## config.mk

```make
export PLATFORM = asap7
export DESIGN_NAME = sc_bitstream_counter
export DESIGN_NICKNAME = d
export VERILOG_FILES = /design/src/rtl/sc_bitstream_counter.sv
export SDC_FILE = /design/constraint.sdc
export NUM_CORES = 1
export LEC_CHECK = 0
export ABC_AREA = 1
export BUFFER_PORTS_ARGS = -buffer_cell BUFx2_ASAP7_75t_R
export CELL_PAD_IN_SITES_DETAIL_PLACEMENT = 0
export CELL_PAD_IN_SITES_GLOBAL_PLACEMENT = 1
export CORE_AREA = 1 1 8.8 9
export CORNER = BC
export CTS_BUF_LIST = BUFx16f_ASAP7_75t_R
export DETAILED_ROUTE_END_ITERATION = 10
export DIE_AREA = 0 0 9.8 10
export PLACE_DENSITY_LB_ADDON = 0.25
export SYNTH_ARGS = -nofsm -noshare
export SYNTH_HDL_FRONTEND = slang
export SYNTH_SLANG_ARGS = --single-unit
export TNS_END_PERCENT = 1
```

## constraint.sdc

```tcl
# times in ps, capacitances in fF
create_clock -name clk -period 414 [get_ports clk]
set_clock_uncertainty 20 [all_clocks]
set_input_delay 41.4 -clock clk [delete_from_list [all_inputs] [get_ports clk]]
set_output_delay 41.4 -clock clk [all_outputs]
set_load 2 [all_outputs]
```

## src/rtl/sc_bitstream_counter.sv

```systemverilog
// sc_bitstream_counter: converts a 1-bit stochastic stream into a binary
// ones count over a window of 2^WIDTH valid samples, with a valid/ready
// result handshake, one-shot or continuous windows and a sticky overrun.
// Optional macro SC_BITSTREAM_COUNTER_BIPOLAR_EN: when defined, the result
// is bipolar two's complement (2*ones - 2^WIDTH, saturated at +2^WIDTH-1).
module sc_bitstream_counter #(
  parameter int WIDTH = 8
) (
  input  logic             clk,
  input  logic             rst,
  input  logic             bit_in,
  input  logic             bit_valid,
  input  logic             start,
  input  logic             continuous,
  output logic [WIDTH:0]   result,
  output logic             out_valid,
  input  logic             out_ready,
  output logic             busy,
  output logic             overrun
);

  typedef enum logic [1:0] {
    IDLE,
    ACCUM,
    HOLD
  } state_t;

  state_t           state;
  state_t           next_state;
  logic [WIDTH-1:0] sample_cnt;
  logic [WIDTH-1:0] ones_cnt;
  logic             window_done;
  logic             accept;
  logic [WIDTH:0]   ones_total;
  logic [WIDTH:0]   window_result;

  // The last sample of a window is the valid one arriving at index 2^WIDTH-1.
  assign window_done = (state == ACCUM) && bit_valid && (sample_cnt == {WIDTH{1'b1}});
  assign accept      = out_valid && out_ready;
  // One extra bit so an all-ones window reports exactly 2^WIDTH.
  assign ones_total  = {1'b0, ones_cnt} + {{WIDTH{1'b0}}, bit_in};
  assign busy        = (state == ACCUM);

`ifdef SC_BITSTREAM_COUNTER_BIPOLAR_EN
  // Map ones count to 2*ones - 2^WIDTH, clamping the single unrepresentable case.
  always_comb begin
    window_result = {ones_total[WIDTH-1:0], 1'b0} - {1'b1, {WIDTH{1'b0}}};
    if (ones_total[WIDTH]) begin
      window_result = {1'b0, {WIDTH{1'b1}}};
    end
  end
`else
  assign window_result = ones_total;
`endif

  // State register.
  always_ff @(posedge clk) begin
    if (rst) begin
      state <= IDLE;
    end else begin
      state <= next_state;
    end
  end

  // Next-state logic: continuous is only looked at when a window closes.
  always_comb begin
    next_state = state;
    case (state)
      IDLE: begin
        if (start) begin
          next_state = ACCUM;
        end
      end
      ACCUM: begin
        if (window_done && !continuous) begin
          next_state = HOLD;
        end
      end
      HOLD: begin
        if (accept) begin
          next_state = IDLE;
        end
      end
      default: next_state = IDLE;
    endcase
  end

  // Window counters, result register, handshake and sticky overrun flag.
  always_ff @(posedge clk) begin
    if (rst) begin
      sample_cnt <= '0;
      ones_cnt   <= '0;
      result     <= '0;
      out_valid  <= 1'b0;
      overrun    <= 1'b0;
    end else begin
      if (state == IDLE && start) begin
        sample_cnt <= '0;
        ones_cnt   <= '0;
      end
      if (window_done) begin
        result     <= window_result;
        out_valid  <= 1'b1;
        sample_cnt <= '0;
        ones_cnt   <= '0;
        if (out_valid && !out_ready) begin
          overrun <= 1'b1;
        end
      end else begin
        if (accept) begin
          out_valid <= 1'b0;
        end
        if (state == ACCUM && bit_valid) begin
          sample_cnt <= sample_cnt + WIDTH'(1);
          ones_cnt   <= ones_cnt + WIDTH'(bit_in);
        end
      end
    end
  end

endmodule

```

==> flow_summary.ini, run 1 <==
[yosys]
yosys.area_share.adder_pct = 0
synth_top_cells_by_count = 32 x INVx1, 29 x DFFHQNx1, 23 x NOR2x1
synth_area_um2 = 23.6
synth.most_common_cell = INVx1
synthTopCellsByArea = DFFHQNx1 36%, NOR2x1 8.5%, AOI21x1 6.9%, INVx1 5.9%, NAND2x1 5.6%
synth_seq_cells = 29
async_flop_share_pct = 0
syn_nets = 192
synth_xor_xnor_area_share_pct = 4.08
synth_ff_type = DFFHQNx1
synth_cell_types = 33
synth_comb_area_leader = simple AND/OR/NAND/NOR gates
synth_compound_area_share_pct = 22.7
yosys.area.top_type_share_pct = 35.9
yosys_warnings = 1
synth-simple-area-share_pct = 28.1
yosysTopAreaCell = DFFHQNx1
synth-seq-area-share_pct = 35.9
netlist_instances = 185
syn_area_per_cell_um2 = 0.127

[route]
totalWireLength_um = 377
viasPerCell = 5.56
num_vias = 1469
drtIter0Drc = 9
firstDrtPassIters = 3
postRouteAntennaNets = 0
drcViolationCount = 0
wl_per_cell_um = 1.43

[global_routing]
m2_usage_pct = 10.3
track_usage_pct = 5.22
grt_pass1_wl_um = 643
gr-usage-m4_pct = 2.01
grt_max_degree = 16
top_usage_layer = M3
use_m3_pct = 11.0
grt-ovfl-total = 0
first_global_vias = 1446

[critical_path]
cp_cell_sequence = INVx2, AND3x4, AND3x4, AOI21x1, INVx4, AOI211x1
cp_top_family = simple AND/OR/NAND/NOR gates
critPathLaunchType = flop
cp_num_buf_inv = 2
startpoint = state[0]
worstPathRequired_ps = 412
slowest_delay_ps = 52
rr_startpoint = state[0]
ff2ff_setup_slack_ps = 202
critPathArrivalTime_ps = 209
worstPathMaxFanout = 15
cp_slowest_cell = DFFHQNx1
critPathKind = reg2reg
crit_path_frequent_cell = AND3x4
cp-end-kind = flop

[clock_network]
clk_latency_ps = 30
cts.repair.resized = 0
cts_tree = built
clk_pin_slew_ps = 7
numCtsBuffers = 5
clockBufferDepth = 2
cts_root_buffer = BUFx16f
hold_buffers = 0
cts_setup_buffers = 0
clkSinkCount = 29
cts.htree.levels = 2

[job]
maxCapViolCount = 0

[place]
dp_hpwl_um = 301
gp_congestion = 0.526
place_ws_ps = 203
portBuffers = 18
dp_cells = 257

[timing]
min_period_ps = 212
final_max_slew_viol_count = 0
worstMarginPinSlew_ps = 59.3
fmax_ghz = 4.72
setup_viol = 0
holdWs_ps = 6.61
finalSetupTns_ps = 0
relSlewSlack_pct = 81.5
finalHoldViolCount = 0
period_share_pct = 51.1
rsz0062_at_grt = no
worst_slack_ps = 202

[status]
status = finished clean

[die]
initial_core_util_pct = 39.0
io_pins = 19
num_rows = 29
die_y_um = 10
die_w_um = 9.80
core_area_um2 = 60.5
design.die.area_um2 = 98.0

[min_path]
hold_path.class = in2reg
min-delay-start = rst

[power]
power_density_nw_per_um2 = 10300
p_leak_nw = 16.6
power_w = 0.000285
irDropWorstVdd_uv = 2810

[finish]
syn2layout_area_growth_pct = 17.9
fin_nets = 213
drive_above_1_share_pct = 27.2
fin_cells = 264
antenna_cells = 0
num-fill-cells = 333
[layer usage]
metal	wire length [µm]	part of all wire, %	up-vias
M1	-	-	627
M2	150	40	777
M3	191	51	54
M4	23	6.1	11
M5	11	2.9	0
M6	0	0	0
M7	0	0	-
[metrics by stage]
stage | utilization, % | area (µm²)
2_1_floorplan | - | 23.6
3_3_place_gp | 43.1 | 26.1
3_5_place_dp | 43.1 | 26.1
4_1_cts | 45.9 | 27.8
5_1_grt | 45.9 | 27.8
6_report | 45.9 | 27.8
[worst register-to-register path: stages (launching register included)]
cell	delay [ps]
DFFHQNx1	52
INVx2	8
AND3x4	27
AND3x4	27
AOI21x1	29
INVx4	21
AOI211x1	16
[placed cells by master, fill, tap and decap left out, types with 5 or more instances in the layout]
cell type,instances
OAI21x1,11
DFFHQNx1,29
AND2x2,5
AO21x1,7
XOR2x2,5
OA21x2,6
BUFx2,18
NOR2x1,23
BUFx16f,5
INVx1,33
AOI21x1,14
NAND2x1,15
[where the power goes]
group,switching [W],internal (W),leakage (nW),total [W]
Sequential,0.000000959,0.000108,4.78,0.000109
Combinational,0.0000118,0.00000601,10.1,0.0000178
Clock,0.0000476,0.000111,1.68,0.000158
[registers in the layout, summed over array words and instances (netlist names)]
signal      flops
result          9
overrun         1
ones_cnt        8
sample_cnt      8
state           2
out_valid       1
[cells by family after synthesis]
group	count (synthesis)
and+or+nand+nor	64
DFF	29
xor gates and xnor gates	6
AOI/OAI and AO/OA	46
buffers and inverters	40
[cell type report]
cell class | instances | area [µm²] | share of cell area, %
Multi-Input combinational cell | 116 | 12.9 | 46.6
Clock inverter | 2 | 0.102 | 0.367
Sequential cell | 29 | 8.46 | 30.4
Tap cell | 58 | 1.69 | 6.09
Timing Repair Buffer | 18 | 1.31 | 4.72
Clock buffer | 5 | 1.60 | 5.77
Inverter | 36 | 1.68 | 6.04
[final timing paths]
check,to,cells past startpoint
setup / recovery,sample_cnt[5],6
hold / removal,overrun,2
setup reg to reg,sample_cnt[5],6
hold reg to reg,result[0],1
Power figures use the tool's default switching activity.
==> run 2: changes to the inputs <==
- clock period: 414 -> 180 ps (I/O delays scaled with it)
==> flow_summary.ini, run 2 (same netlist as run 1, synthesis figures left out) <==
[route]
drcViolationCount = 0
drt-m2-wl_um = 177
totalWireLength_um = 439
wl_m3_um = 227
wl_per_cell_um = 1.47
num_vias = 1669
postRouteAntennaNets = 0
firstDrtPassIters = 2
drtIter0Drc = 17
viasPerCell = 5.60
wl_m4_um = 24

[place]
gp_congestion = 0.521
portBuffers = 18
dpl_cell_area_um2 = 28.5
dp_hpwl_um = 337
place_ws_ps = -8.56

[finish]
layout_common_cells = 31 x INVx1, 28 x DFFHQNx1, 23 x NOR2x1, 23 x BUFx2, 22 x BUFx3
final_util_pct = 51.4
largest_reg_flops = 9
fin_nets = 246
syn2layout_area_growth_pct = 32.0
mostFrequentLayoutCell = INVx1
antenna_cells = 0
fin_area_um2 = 31.1
largest_registers = result (9), ones_cnt (8), sample_cnt (8)
drive_above_1_share_pct = 39.2
regMostFlops = result

[timing]
worstMarginPinSlew_ps = 52.5
relSlewSlack_pct = 83.6
min_period_ps = 181
worst_slack_ps = -0.920
fmax_ghz = 5.53
period_share_pct = 101
finalHoldViolCount = 0
final_max_slew_viol_count = 0
rsz0062_at_grt = yes
setup_viol = 3

[power]
p_leak_nw = 20.7
power_density_nw_per_um2 = 22000
irDropWorstVdd_uv = 6910

[global_routing]
first_global_vias = 1624
grt_pass1_wl_um = 738
track_usage_pct = 5.94
grt-ovfl-total = 0
grt_max_degree = 15

[clock_network]
cts_tree = built
clockBufferDepth = 2
clk_latency_ps = 31
cts_root_buffer = BUFx16f
numCtsBuffers = 5
cts.htree.levels = 2
clkSinkCount = 29
clk_pin_slew_ps = 8

[status]
violations = negative setup slack
status = finished with violations

[die]
design.die.area_um2 = 98.0
io_pins = 19
die_y_um = 10
initial_core_util_pct = 39.0
num_rows = 29
die_w_um = 9.80
core_area_um2 = 60.5

[critical_path]
slowest_delay_ps = 44
critPathKind = reg2reg
cp-end-kind = flop
worstPathMaxFanout = 3
cp_cell_sequence = INVx1, NAND2x1, NOR2x1, XOR2x2, AO21x1, AND2x2
cp_slowest_cell = DFFHQNx1
reg2reg_depth = 6
worstPathRequired_ps = 181
critPathLaunchType = flop
critPathArrivalTime_ps = 182

[job]
maxCapViolCount = 0

[min_path]
hold_path.class = in2reg
hold_depth = 5
-- run 2: cell count changes in the layout (fill, tap and decap cells not counted), sizes merged --
cell and delta:
BUF +33, INV +1
-- run 2: final timing paths --
path	end	slack [ps]	start
worst min-delay path	overrun	2	out_ready
worst min register to register	overrun	16	overrun
worst max-delay path	ones_cnt[3]	-0.9	ones_cnt[0]
worst max register to register	ones_cnt[3]	-0.9	ones_cnt[0]
-- run 2: final cells by class --
class | instances | area, µm²
clock buffers | 5 | 1.60
clock inverters | 3 | 0.175
fillers | 311 | 29.4
inverters | 36 | 1.69
multi-input cells | 116 | 13.0
flip-flops and latches | 29 | 8.47
well taps | 58 | 1.69
repair buffers | 51 | 4.48
-- run 2: power by group --
group           total, W  internal, W  switching (W)
sequential      0.000250     0.000248     0.00000167
clock           0.000375     0.000257       0.000118
combinational  0.0000581    0.0000264      0.0000316
-- run 2: metal layers --
metal	track usage, %	vias to the layer above	part of all wire, %
M5	1.84	0	2.1
M3	12.8	49	52
M4	1.73	14	5.5
M1	-	694	-
M2	12.2	912	40
M7	0	-	0
M6	0	0	0
-- run 2: repair_timing --
action                     4_1_cts  5_1_grt
setup endpoints to repair       14       24
hold buffers                     5        0
hold endpoints to repair         5        0
resized for setup                0        3
setup buffers                    2        1
pin swaps                        3       15
gates cloned                     0        0
-- run 2: through the flow --
stage	TNS (ps)	power, W	std cells	hold slack [ps]
5_1_grt	-60.7	0.000697	298	3.17
3_5_place_dp	-83.6	0.000309	282	16.4
4_1_cts	-2.23	0.000687	297	3.53
6_report	-1.80	0.000683	298	1.78
2_1_floorplan	-104	0.000293	185	3.86
3_3_place_gp	-44.8	0.000308	282	16.0
-- run 2: critical path: cells and delay by family (launching register included) --
| kind | cells | cell delay [ps] |
|---|---|---|
| and+or+nand+nor | 3 | 50 |
| DFF | 1 | 44 |
| xor gates and xnor gates | 1 | 30 |
| AOI/OAI and AO/OA | 1 | 14 |
| buffers and inverters | 1 | 13 |
==> run 3: changes to the inputs <==
- SKIP_LAST_GASP: default -> 1
==> flow_summary.ini, run 3 (same netlist as run 1, synthesis figures left out) <==
[power]
swShare_pct = 22.1
switching_power_w = 0.000151
irDropWorstVdd_uv = 6980
power_frac_comb_pct = 8.5
seqPwrFrac_pct = 36.6
power_frac_clock_pct = 54.9
p_leak_nw = 20.7
intPower_w = 0.000532
power_density_nw_per_um2 = 21900
power_w = 0.000682

[route]
drtIter0Drc = 13
viasPerCell = 5.52
drcViolationCount = 0
num_vias = 1651
wl_per_cell_um = 1.47
firstDrtPassIters = 2
totalWireLength_um = 439
postRouteAntennaNets = 0

[die]
core_area_um2 = 60.5
initial_core_util_pct = 39.0
num_rows = 29
die_w_um = 9.80
design.die.area_um2 = 98.0
io_pins = 19
die_y_um = 10

[clock_network]
cts_root_buffer = BUFx16f
clk_latency_ps = 31
numCtsBuffers = 5
clk_pin_slew_ps = 7
clockBufferDepth = 2
clkSinkCount = 29
cts.htree.levels = 2
cts_tree = built

[finish]
final_util_pct = 51.5
fin_nets = 247
fin_cells = 299
fin_area_um2 = 31.1
num-fill-cells = 311
drive_above_1_share_pct = 39.4
syn2layout_area_growth_pct = 32.1
mostFrequentLayoutCell = INVx1
regMostFlops = result
antenna_cells = 0
largest_registers = result (9), ones_cnt (8), sample_cnt (8)
largest_reg_flops = 9
layout_common_cells = 31 x INVx1, 28 x DFFHQNx1, 24 x BUFx3

[global_routing]
grt_pass1_wl_um = 739
grt_max_degree = 15
first_global_vias = 1626
grt-ovfl-total = 0
track_usage_pct = 5.94

[job]
maxCapViolCount = 0

[critical_path]
worstPathMaxFanout = 4
reg2reg_depth = 6
worstPathRequired_ps = 180
critPathKind = reg2reg
startpoint = ones_cnt[1]
rr_startpoint = ones_cnt[1]
cp-end-kind = flop
critPathLaunchType = flop
ff2ff_setup_slack_ps = -0.9
r2r_end = ones_cnt[5]
critPathArrivalTime_ps = 181

[place]
portBuffers = 18
dp_cells = 282
dpl_cell_area_um2 = 28.5
dp_hpwl_um = 337
gp_congestion = 0.521

[timing]
min_period_ps = 181
relSlewSlack_pct = 84.3
worstMarginPinSlew_ps = 50.2
period_share_pct = 100
final_max_slew_viol_count = 0
worst_slack_ps = -0.895
setup_viol = 2
rsz0062_at_grt = yes
finalHoldViolCount = 0
fmax_ghz = 5.53

[status]
violations = negative setup slack
status = finished with violations

[min_path]
min-delay-start = continuous
hold_depth = 4
hold_path.class = in2reg
hold_path_end = state[1]
-- run 3: cell type report --
cell class              count  area (µm²)  share of cell area [%]
multi-input cells         116        13.0                    41.7
clock buffers               5        1.60                    5.15
well taps                  58        1.69                    5.43
flip-flops and latches     29        8.47                    27.2
inverters                  36        1.69                    5.43
clock inverters             3       0.175                   0.562
repair buffers             52        4.51                    14.5
-- run 3: worst max-delay path: stages (launching register included) --
cell and delay, ps:
DFFHQNx1 47, NOR2x1 15, NAND3x1 21, NOR2x1 19, XOR2x2 30, NAND2x1 8
AOI21x1 9
-- run 3: per-stage QoR --
stage / hold WS [ps] / setup TNS [ps] / worst slack, ps
2_1_floorplan: 3.86 / -104 / -12.3
3_3_place_gp: 16.0 / -44.8 / -4.91
3_5_place_dp: 16.4 / -83.6 / -8.56
4_1_cts: 3.53 / -6.25 / -1.91
5_1_grt: 3.65 / -76.0 / -6.52
6_report: 4.19 / -1.27 / -0.895
-- run 3: repair_timing --
action                     in CTS  in global routing
pin swaps                       1                  4
hold buffers                    5                  0
setup buffers                   2                  2
resized for setup               0                  2
hold endpoints to repair        5                  0
setup endpoints to repair      14                 24
-- run 3: worst max path at each step --
stage | slack [ps] | cells past startpoint | endpoint
2_1_floorplan | -12 | 7 | sample_cnt[4]
3_3_place_gp | -5 | 5 | ones_cnt[7]
3_5_place_dp | -9 | 5 | ones_cnt[5]
4_1_cts | -2 | 6 | ones_cnt[5]
5_1_grt | -7 | 7 | result[7]
6_report | -0.9 | 6 | ones_cnt[5]
-- run 3: layer usage --
| layer | vias to the layer above | wire (µm) | GRT usage [%] |
|---|---|---|---|
| M6 | 0 | 0 | 0 |
| M4 | 16 | 23 | 1.73 |
| M7 | - | 0 | 0 |
| M5 | 0 | 10 | 1.84 |
| M3 | 47 | 227 | 12.7 |
| M2 | 892 | 179 | 12.3 |
| M1 | 696 | - | - |
-- run 3: power by group through the flow --
stage                     registers [W]  clock network [W]  logic [W]
after floorplan                0.000255                  0  0.0000379
after global placement         0.000255                  0  0.0000535
after detailed placement       0.000255                  0  0.0000539
after CTS                      0.000250           0.000379  0.0000582
after global routing           0.000249           0.000387  0.0000606
final                          0.000250           0.000375  0.0000580
